File: config.mk
export PLATFORM = ihp-sg13g2
export DESIGN_NAME = branch_target_buffer
export DESIGN_NICKNAME = d
export VERILOG_FILES = /design/src/rtl/btb_pkg.sv /design/src/rtl/btb_sat_counter.sv /design/src/rtl/branch_target_buffer.sv
export SDC_FILE = /design/constraint.sdc
export NUM_CORES = 2
export LEC_CHECK = 0
export BUFFER_PORTS_ARGS = -buffer_cell sg13g2_buf_4
export CORE_MARGIN = 25
export CORE_UTILIZATION = 56
export DETAILED_ROUTE_END_ITERATION = 10
export PLACE_DENSITY = 0.81
export SLEW_MARGIN = 0
export SYNTH_ARGS = -nofsm -noshare
export SYNTH_HDL_FRONTEND = slang
export SYNTH_SLANG_ARGS = --single-unit
File: constraint.sdc
create_clock -name clk_i -period 2.2 [get_ports clk_i]
set_clock_uncertainty 0.1 [all_clocks]
set_input_delay 0.22 -clock clk_i [delete_from_list [all_inputs] [get_ports clk_i]]
set_output_delay 0.22 -clock clk_i [all_outputs]
set_load 0.005 [all_outputs]
File: src/rtl/btb_pkg.sv
// Sizing helpers and direction-counter constants shared by the branch target buffer files.
package btb_pkg;

  function automatic int btb_idx_w(input int entries);
    int w;
    w = 0;
    while ((1 << w) < entries) w++;
    return w;
  endfunction

  // PC bits [1:0] never take part in addressing, so the tag starts above the index.
  function automatic int btb_tag_w(input int addr_w, input int entries);
    return addr_w - btb_idx_w(entries) - 2;
  endfunction

  function automatic int btb_ctr_max(input int ctr_w);
    return (1 << ctr_w) - 1;
  endfunction

  function automatic int btb_ctr_wt(input int ctr_w);
    return 1 << (ctr_w - 1);
  endfunction

endpackage

File: src/rtl/btb_sat_counter.sv
// Next-state function of one saturating direction counter; preset loads weakly-taken.
module btb_sat_counter
  import btb_pkg::*;
#(
  parameter int CTR_W = 2
) (
  input  logic [CTR_W-1:0] ctr_q,
  input  logic             inc,
  input  logic             dec,
  input  logic             preset,
  output logic [CTR_W-1:0] ctr_d
);

  localparam logic [CTR_W-1:0] CTR_MAX = CTR_W'(btb_ctr_max(CTR_W));
  localparam logic [CTR_W-1:0] CTR_WT  = CTR_W'(btb_ctr_wt(CTR_W));

  always_comb begin
    ctr_d = ctr_q;
    if (preset)
      ctr_d = CTR_WT;
    else if (inc && (ctr_q != CTR_MAX))
      ctr_d = ctr_q + CTR_W'(1);
    else if (dec && (ctr_q != '0))
      ctr_d = ctr_q - CTR_W'(1);
  end

endmodule

File: src/rtl/branch_target_buffer.sv
// Direct-mapped BTB with per-entry saturating direction counters and update statistics.
// Define BTB_BYPASS_EN to forward a same-cycle matching update to the lookup outputs.
module branch_target_buffer
  import btb_pkg::*;
#(
  parameter int ENTRIES = 16,
  parameter int ADDR_W  = 32,
  parameter int CTR_W   = 2,
  parameter int STAT_W  = 16
) (
  input  logic              clk_i,
  input  logic              rst_i,
  input  logic              start_i,
  input  logic              flush_i,
  input  logic [ADDR_W-1:0] pc_i,
  output logic              pred_hit_o,
  output logic              pred_taken_o,
  output logic [ADDR_W-1:0] pred_target_o,
  input  logic              upd_valid_i,
  input  logic [ADDR_W-1:0] upd_pc_i,
  input  logic              upd_taken_i,
  input  logic [ADDR_W-1:0] upd_target_i,
  output logic              mispred_o,
  output logic [STAT_W-1:0] stat_upd_o,
  output logic [STAT_W-1:0] stat_mispred_o
);

  localparam int IDX_W = btb_idx_w(ENTRIES);
  localparam int TAG_W = btb_tag_w(ADDR_W, ENTRIES);

  typedef struct packed {
    logic              valid;
    logic [TAG_W-1:0]  tag;
    logic [ADDR_W-1:0] target;
    logic [CTR_W-1:0]  ctr;
  } entry_t;

  function automatic logic [STAT_W-1:0] sat_inc(input logic [STAT_W-1:0] v);
    return (&v) ? v : v + STAT_W'(1);
  endfunction

  entry_t            tbl_q [ENTRIES];
  logic [CTR_W-1:0]  ctr_d [ENTRIES];
  logic              mispred_p1;
  logic [STAT_W-1:0] stat_upd_q;
  logic [STAT_W-1:0] stat_mis_q;

  logic [IDX_W-1:0] lk_idx, u_idx;
  logic [TAG_W-1:0] lk_tag, u_tag;
  entry_t           lk_ent, u_ent;
  logic             lk_hit, u_hit, u_pred, u_mis, upd_acc, alloc;
  logic             unused_lsb;

  assign lk_idx = pc_i[IDX_W+1:2];
  assign lk_tag = pc_i[ADDR_W-1:IDX_W+2];
  assign u_idx  = upd_pc_i[IDX_W+1:2];
  assign u_tag  = upd_pc_i[ADDR_W-1:IDX_W+2];
  assign unused_lsb = ^{pc_i[1:0], upd_pc_i[1:0]};

  assign lk_ent = tbl_q[lk_idx];
  assign lk_hit = lk_ent.valid && (lk_ent.tag == lk_tag);

  // Prediction the IF stage would have made for the resolving branch, from pre-update state.
  assign u_ent   = tbl_q[u_idx];
  assign u_hit   = u_ent.valid && (u_ent.tag == u_tag);
  assign u_pred  = u_hit && u_ent.ctr[CTR_W-1];
  assign u_mis   = (u_pred != upd_taken_i) ||
                   (u_pred && upd_taken_i && (u_ent.target != upd_target_i));
  assign upd_acc = upd_valid_i && start_i && !flush_i;
  assign alloc   = upd_acc && upd_taken_i;

  for (genvar i = 0; i < ENTRIES; i++) begin : g_ctr
    logic sel;
    assign sel = upd_acc && (u_idx == IDX_W'(i));
    btb_sat_counter #(.CTR_W(CTR_W)) u_ctr (
      .ctr_q  (tbl_q[i].ctr),
      .inc    (sel && u_hit && upd_taken_i),
      .dec    (sel && u_hit && !upd_taken_i),
      .preset (sel && !u_hit && upd_taken_i),
      .ctr_d  (ctr_d[i])
    );
  end

`ifdef BTB_BYPASS_EN
  logic fwd;
  assign fwd = upd_acc && (u_idx == lk_idx) && (u_tag == lk_tag) && (u_hit || upd_taken_i);
`endif

  always_comb begin
    pred_hit_o    = 1'b0;
    pred_taken_o  = 1'b0;
    pred_target_o = '0;
    if (start_i) begin
`ifdef BTB_BYPASS_EN
      if (fwd) begin
        pred_hit_o    = 1'b1;
        pred_taken_o  = ctr_d[u_idx][CTR_W-1];
        pred_target_o = upd_taken_i ? upd_target_i : u_ent.target;
      end else
`endif
      if (lk_hit) begin
        pred_hit_o    = 1'b1;
        pred_taken_o  = lk_ent.ctr[CTR_W-1];
        pred_target_o = lk_ent.target;
      end
    end
  end

  // Stage p0 -> p1: table write, mispredict flag and statistics.
  always_ff @(posedge clk_i or negedge rst_i) begin
    if (!rst_i) begin
      for (int i = 0; i < ENTRIES; i++) tbl_q[i] <= '0;
      mispred_p1 <= 1'b0;
      stat_upd_q <= '0;
      stat_mis_q <= '0;
    end else begin
      for (int i = 0; i < ENTRIES; i++) tbl_q[i].ctr <= ctr_d[i];
      if (flush_i) begin
        for (int i = 0; i < ENTRIES; i++) tbl_q[i].valid <= 1'b0;
      end else if (alloc) begin
        tbl_q[u_idx].valid  <= 1'b1;
        tbl_q[u_idx].tag    <= u_tag;
        tbl_q[u_idx].target <= upd_target_i;
      end
      mispred_p1 <= upd_acc && u_mis;
      if (upd_acc) begin
        stat_upd_q <= sat_inc(stat_upd_q);
        if (u_mis) stat_mis_q <= sat_inc(stat_mis_q);
      end
    end
  end

  assign mispred_o      = mispred_p1;
  assign stat_upd_o     = stat_upd_q;
  assign stat_mispred_o = stat_mis_q;

endmodule

After elaboration in Yosys (flattened, before gate mapping)
Cells that the tools add are included.

operators by class
  add/subtract/negate cells = 34
  $mul = 0
  div/mod/pow operators = 0
  magnitude comparators = 3
  equal/unequal tests = 35
  shift operators = 0
  muxes and demuxes = 102
  bitwise operators = 5
  reduce and logical (&&, ||, !) cells = 165

operator list
  cell                                                  count
  bitwise mux 976 bit                                   3
  2-to-1 mux 976 bit                                    1
  demux 61 bit (select 4 bit)                           3
  binary-select mux 61 bit (select 4 bit)               2
  2-to-1 mux 61 bit                                     5
  logical AND 1 bit                                     138
  2-to-1 mux 2 bit                                      64
  2-to-1 mux 32 bit                                     2
  2-to-1 mux 60 bit                                     1
  equality test 26 bit                                  2
  2-to-1 mux 34 bit                                     1
  nonzero test 2 bit                                    17
  adder 16 x 1 -> 16 bit (second input constant)        2
  adder 2 x 1 -> 2 bit (second input constant)          16
  equality test 4 bit (second input constant)           8
  inequality test 2 bit (second input constant)         16
  inequality test 32 bit                                1
  AND reduction 16 bit                                  2
  subtractor 2 x 1 -> 2 bit (second input constant)     16
  2-to-1 mux 1 bit                                      20
  equality test 4 x 3 -> 1 bit (second input constant)  4
  >= comparator 5 bit (second input constant)           2
  NOT 4 -> 5 bit                                        2
  equality test 4 x 2 -> 1 bit (second input constant)  2
  9 further kinds                                       14

storage, ports and cells
  bits in registers = 1009
  bits in latches = 0
  RAM bits = 0
  memory bits (read-only) = 0
  input bits = 102
  output and inout port bits = 67
  logic and storage cells = 411
  memories kept = 0

Depth between registers and ports, before layout
  depth after elaboration = 17
  mapped depth = 18
  mapped depth without buffers = 11

Modules after synthesis
From an unflattened synthesis, not the netlist that was laid out.

unflattened totals
  cells, all modules = 4145
  area, all modules = 103266.9 um^2

modules (own cells, without submodules)
  module                times used  cells each  area each (um^2)  sequential area each (um^2)
  branch_target_buffer  1           4017        102047.6          49429.7
  btb_sat_counter       16          8           76.2              0.0

Worst setup path after synthesis
No wires, ideal clock.

  kind = input-to-reg
  from = in upd_pc_i[3]
  to = reg stat_mis_q[14] (netlist: stat_mispred_o[14])
  setup time = 0.119 ns
  arrival time = 1.972 ns
  data required time = 1.981 ns
  path slack = 0.009 ns
  cell stages on the path = 16
  path buffers = 6
  cell sequence = buf_16 > buf_16 > buf_16 > mux2_1 > mux4_1 > a221oi_1 > nor2b_1 > a22oi_1 > or4_1 > buf_4 > nor3_2 > mux2_2 > buf_8 > buf_16 > nand4_1 > a21o_1

on the way
  cells in the longest elaborated chain, start to end = 11
  elaborated cells between the ends (all ways) = 13
  classes of those cells = eq/ne (3); mux (3); bitwise (1); reduce/logical (6)

RTL lines
  element                                                  RTL line                     source
  start: declaration                                       branch_target_buffer.sv:20   input logic [ADDR_W-1:0] upd_pc_i,
  NOT 4 -> 5 bit (implied by the code) *                   branch_target_buffer.sv:64   assign u_ent = tbl_q[u_idx];
  binary-select mux 61 bit (select 4 bit) *                branch_target_buffer.sv:64
  2-to-1 mux 61 bit (implied by the code) * (2 in series)  branch_target_buffer.sv:64
  equality test 26 bit                                     branch_target_buffer.sv:65   assign u_hit = u_ent.valid && (u_ent.tag == u_tag);
  logical AND 1 bit                                        branch_target_buffer.sv:65
  logical AND 1 bit                                        branch_target_buffer.sv:66   assign u_pred = u_hit && u_ent.ctr[CTR_W-1];
  logical AND 1 bit (2 in series)                          branch_target_buffer.sv:68   (u_pred && upd_taken_i && (u_ent.target != upd_target_i));
  logical OR 1 bit *                                       branch_target_buffer.sv:67   assign u_mis = (u_pred != upd_taken_i) ||
  AND reduction 3 bit (no line) *                          n/a
  end signal: assignment                                   branch_target_buffer.sv:128  if (u_mis) stat_mis_q <= sat_inc(stat_mis_q);
  end: declaration                                         branch_target_buffer.sv:46   logic [STAT_W-1:0] stat_mis_q;

Every way passes the cells marked *; elsewhere a longest branch is shown, timed or not. The select of a mux whose other input is x is not followed.
A chain may end at the register's enable or synchronous reset.

Worst setup path after layout
  from = reg tbl_q[242] (netlist bit)
  to = out pred_target_o[12]

on the way
  cells in the longest elaborated chain, start to end = 7

RTL lines
  element                                                RTL line                     source
  start: declaration                                     branch_target_buffer.sv:42   entry_t tbl_q [ENTRIES];
  binary-select mux 61 bit (select 4 bit)                branch_target_buffer.sv:60   assign lk_ent = tbl_q[lk_idx];
  2-to-1 mux 61 bit (implied by the code) (2 in series)  branch_target_buffer.sv:60
  equality test 26 bit                                   branch_target_buffer.sv:61   assign lk_hit = lk_ent.valid && (lk_ent.tag == lk_tag);
  logical AND 1 bit                                      branch_target_buffer.sv:61
  2-to-1 mux 32 bit                                      branch_target_buffer.sv:101  if (lk_hit) begin
  2-to-1 mux 32 bit                                      branch_target_buffer.sv:93   if (start_i) begin
  end: declaration                                       branch_target_buffer.sv:18   output logic [ADDR_W-1:0] pred_target_o,

No other way between the ends. The select of a mux whose other input is x is not followed.

==> results.cfg <==
[outcome]
status = finished, violations left
violations = max-fanout violations, negative setup slack

[logic_synthesis]
synth.area.mux_share_pct = 36.78
syn_area_per_cell_sq_um = 25.35
synth_comb_area_leader = multiplexers
synthSimpleGateAreaFrac_pct = 5.022
synthXorXnorAreaFrac_pct = 1.500
synth_top_area_cell = dfrbpq_1
synth_most_common_cell = mux2_1
synth_top_area_share_pct = 48.18
synth_area_sq_um = 102600
ys_seq_area_share_pct = 48.18
syn_inst = 4047
synth_cell_types = 38
yosysWarnings = 1
ys_top_cells_by_count = 1073 x mux2_1, 1009 x dfrbpq_1, 479 x mux4_1, 226 x buf_1, 140 x buf_2
synth_nets = 4149
synth_flop_cell = dfrbpq_1
synthTopCellsByArea = dfrbpq_1 48%, mux2_1 19%, mux4_1 18%
synth_compound_area_share_pct = 2.628
ys_seq_elements = 1009

[pwr]
peakVddDrop_mv = 7.102
intPower_mw = 41.83
switchingPower_mw = 8.941
switching_share_pct = 17.61
p_clk_share_pct = 34.7
p_comb_share_pct = 11.0
power_density_nw_per_um2 = 412.6
p_leak_nw = 4750
p_seq_share_pct = 54.4

[sta]
finalCritPeriodShare_pct = 127.3
final_hold_viol_count = 0
max-slew-margin-rel_pct = 74.78
min_period_ns = 2.801
rsz0062_at_grt = yes
tightest_slew_ns = 0.6324
fmaxAchievable_ghz = 0.3570
hold_ws_ns = 0.07675
finalWorstSetupSlack_ns = -0.6011
maxSlewViolCount = 0
setup_viol = 84
drv_fanout = 1

[cells_and_area]
syn_to_final_growth_pct = 19.95
diodes = 0
multi_input_area_sq_um = 47320
final_core_util_pct = 68.05
fill_cells = 7186
drive_gt1_share_pct = 15.37
regArea_sq_um = 49440
stdcell_count = 5407
nets = 5508

[die]
dieArea_sq_um = 228500
die_y_um = 478.0
ios = 169
tapCellCount = 0
core_sq_um = 180900
start_util_pct = 56.73
row_count = 112
die_x_um = 478.0

[route]
drt-wirelength-per-cell_um = 47.21
vias_per_cell = 7.734
initialDrtViolationCount = 3611
antenna_left = 0
firstDrtPassIters = 5
drc = 0
finalWirelength_um = 255300
vias = 41820

[hold_path]
min_to = tbl_q[853]
min_path_type = input port to flop
hp-start = flush_i
hold_depth = 3

[critical_path]
arrival_ns = 2.48
worst_r2r_path_depth = 31
critPathLaunch = tbl_q[242]
reg2reg_from = tbl_q[544]
critPathTopFamily = simple AND/OR/NAND/NOR gates
rrSetupSlack_ns = -0.31
cp_max_fo = 8
r2r-end = tbl_q[544]
critPathSlowestCell = nand4_1
crit_path_start_kind = flop
required_ns = 1.88
crit_type = flop to primary output
cp-end-kind = primary output
path_buf_inv = 5
slowest_delay_ns = 0.26
crit_chain = buf_1, mux4_1, mux4_1, xnor2_1, nand4_1, nor4_2, nand4_1, buf_4, buf_16, buf_16, nor2b_2, buf_8

[job]
drv_cap = 0

[clock_network]
clk_latency_ns = 0.41
numCtsBuffers = 176
clk_pin_slew_ns = 0.02
clock_path_buffers = 4
htreeDepth = 5
cts_root_buf = buf_16
cts.sinks = 1009
cts_tree = done

[global_route]
grt_pass1_wl_um = 365600
grtUsageTotal_pct = 13.95
grt_pass1_vias = 42050
antenna_found_initial = 0
grt_max_degree = 17
grt_overflow = 0

[placement]
io_buffers = 164
place_congestion = 0.5682
dpl.cell_count = 5130
hpwl_um = 189200
[power by group through the flow]
stage,Clock [mW],Sequential (mW),Combinational [mW]
floorplan,0,27.5,3.46
global placement,0,27.7,5.18
detailed placement,0,27.7,5.29
CTS,17.5,27.6,5.47
global route,18.2,27.7,5.86
finish,17.6,27.6,5.58
[placed cells by master (no fill, tap or decap), drive strengths merged, types with 28 or more instances in the layout]
| cell type | n |
|---|---|
| a22oi | 50 |
| and2 | 31 |
| nor2b | 52 |
| nand3 | 76 |
| dfrbpq | 1009 |
| dlygate4sd3 | 45 |
| inv | 60 |
| o21ai | 107 |
| buf | 1790 |
| nand2b | 86 |
| a21o | 28 |
| nand4 | 48 |
| mux4 | 479 |
| xnor2 | 82 |
| mux2 | 1074 |
| nor2 | 111 |
| a21oi | 62 |
| nand2 | 108 |
[worst max path at each step]
| stage | to | cells after the start |
|---|---|---|
| after floorplan | stat_mispred_o[14] | 16 |
| after global placement | pred_target_o[30] | 14 |
| after detailed placement | pred_target_o[30] | 14 |
| after CTS | pred_target_o[12] | 13 |
| after global routing | pred_target_o[12] | 13 |
| final | pred_target_o[12] | 12 |
[logic make-up after synthesis]
| group | after synthesis |
|---|---|
| xor gates and xnor gates | 106 |
| AOI/OAI and AO/OA | 264 |
| muxes | 1553 |
| buffers and inverters | 535 |
| and+or+nand+nor | 580 |
| DFF | 1009 |
[flip-flops by register name (all words and copies together), names as in the netlist]
register	flops
stat_upd_o	16
tbl_q	976
mispred_o	1
stat_mispred_o	16
[worst register-to-register path: cells and delay by family (launching register included)]
family                 cells  stage delay [ns]
flip-flops                 1             0.18
multiplexers               1             0.11
buffers and inverters     30             2.00
[through the flow]
| stage | total power, mW | setup slack, ns | instance area, sq um | setup TNS, ns |
|---|---|---|---|---|
| floorplan | 30.95 | 0.008722 | 102600 | 0 |
| global placement | 32.85 | -0.7390 | 113100 | -49.48 |
| detailed placement | 33.01 | -0.7738 | 113100 | -56.70 |
| CTS | 50.49 | -0.5940 | 122700 | -23.51 |
| global route | 51.69 | -0.7318 | 123100 | -31.81 |
| finish | 50.77 | -0.6011 | 123100 | -27.64 |
[area by class of cell]
class | count | area share [%]
Sequential cell | 1009 | 40.18
Multi-Input combinational cell | 2503 | 38.45
Timing Repair Buffer | 1657 | 14.54
Clock buffer | 178 | 6.561
Inverter | 59 | 0.2654
Clock inverter | 1 | 0.004423
[metal layers]
| layer | routed length [um] | global-route usage (%) | vias up |
|---|---|---|---|
| Metal1 | - | - | 19230 |
| Metal2 | 127400 | 34.17 | 20570 |
| Metal3 | 110300 | 21.70 | 1964 |
| Metal4 | 17150 | 1.232 | 56 |
| Metal5 | 478 | 0 | - |
[what timing repair did]
item	CTS	global route
endpoints found under the hold margin	153	0
resized for setup	70	65
pin swaps	32	29
endpoints found under the setup margin	82	84
setup buffers	61	9
hold buffers	45	0
(Power assumes the default switching activity.)
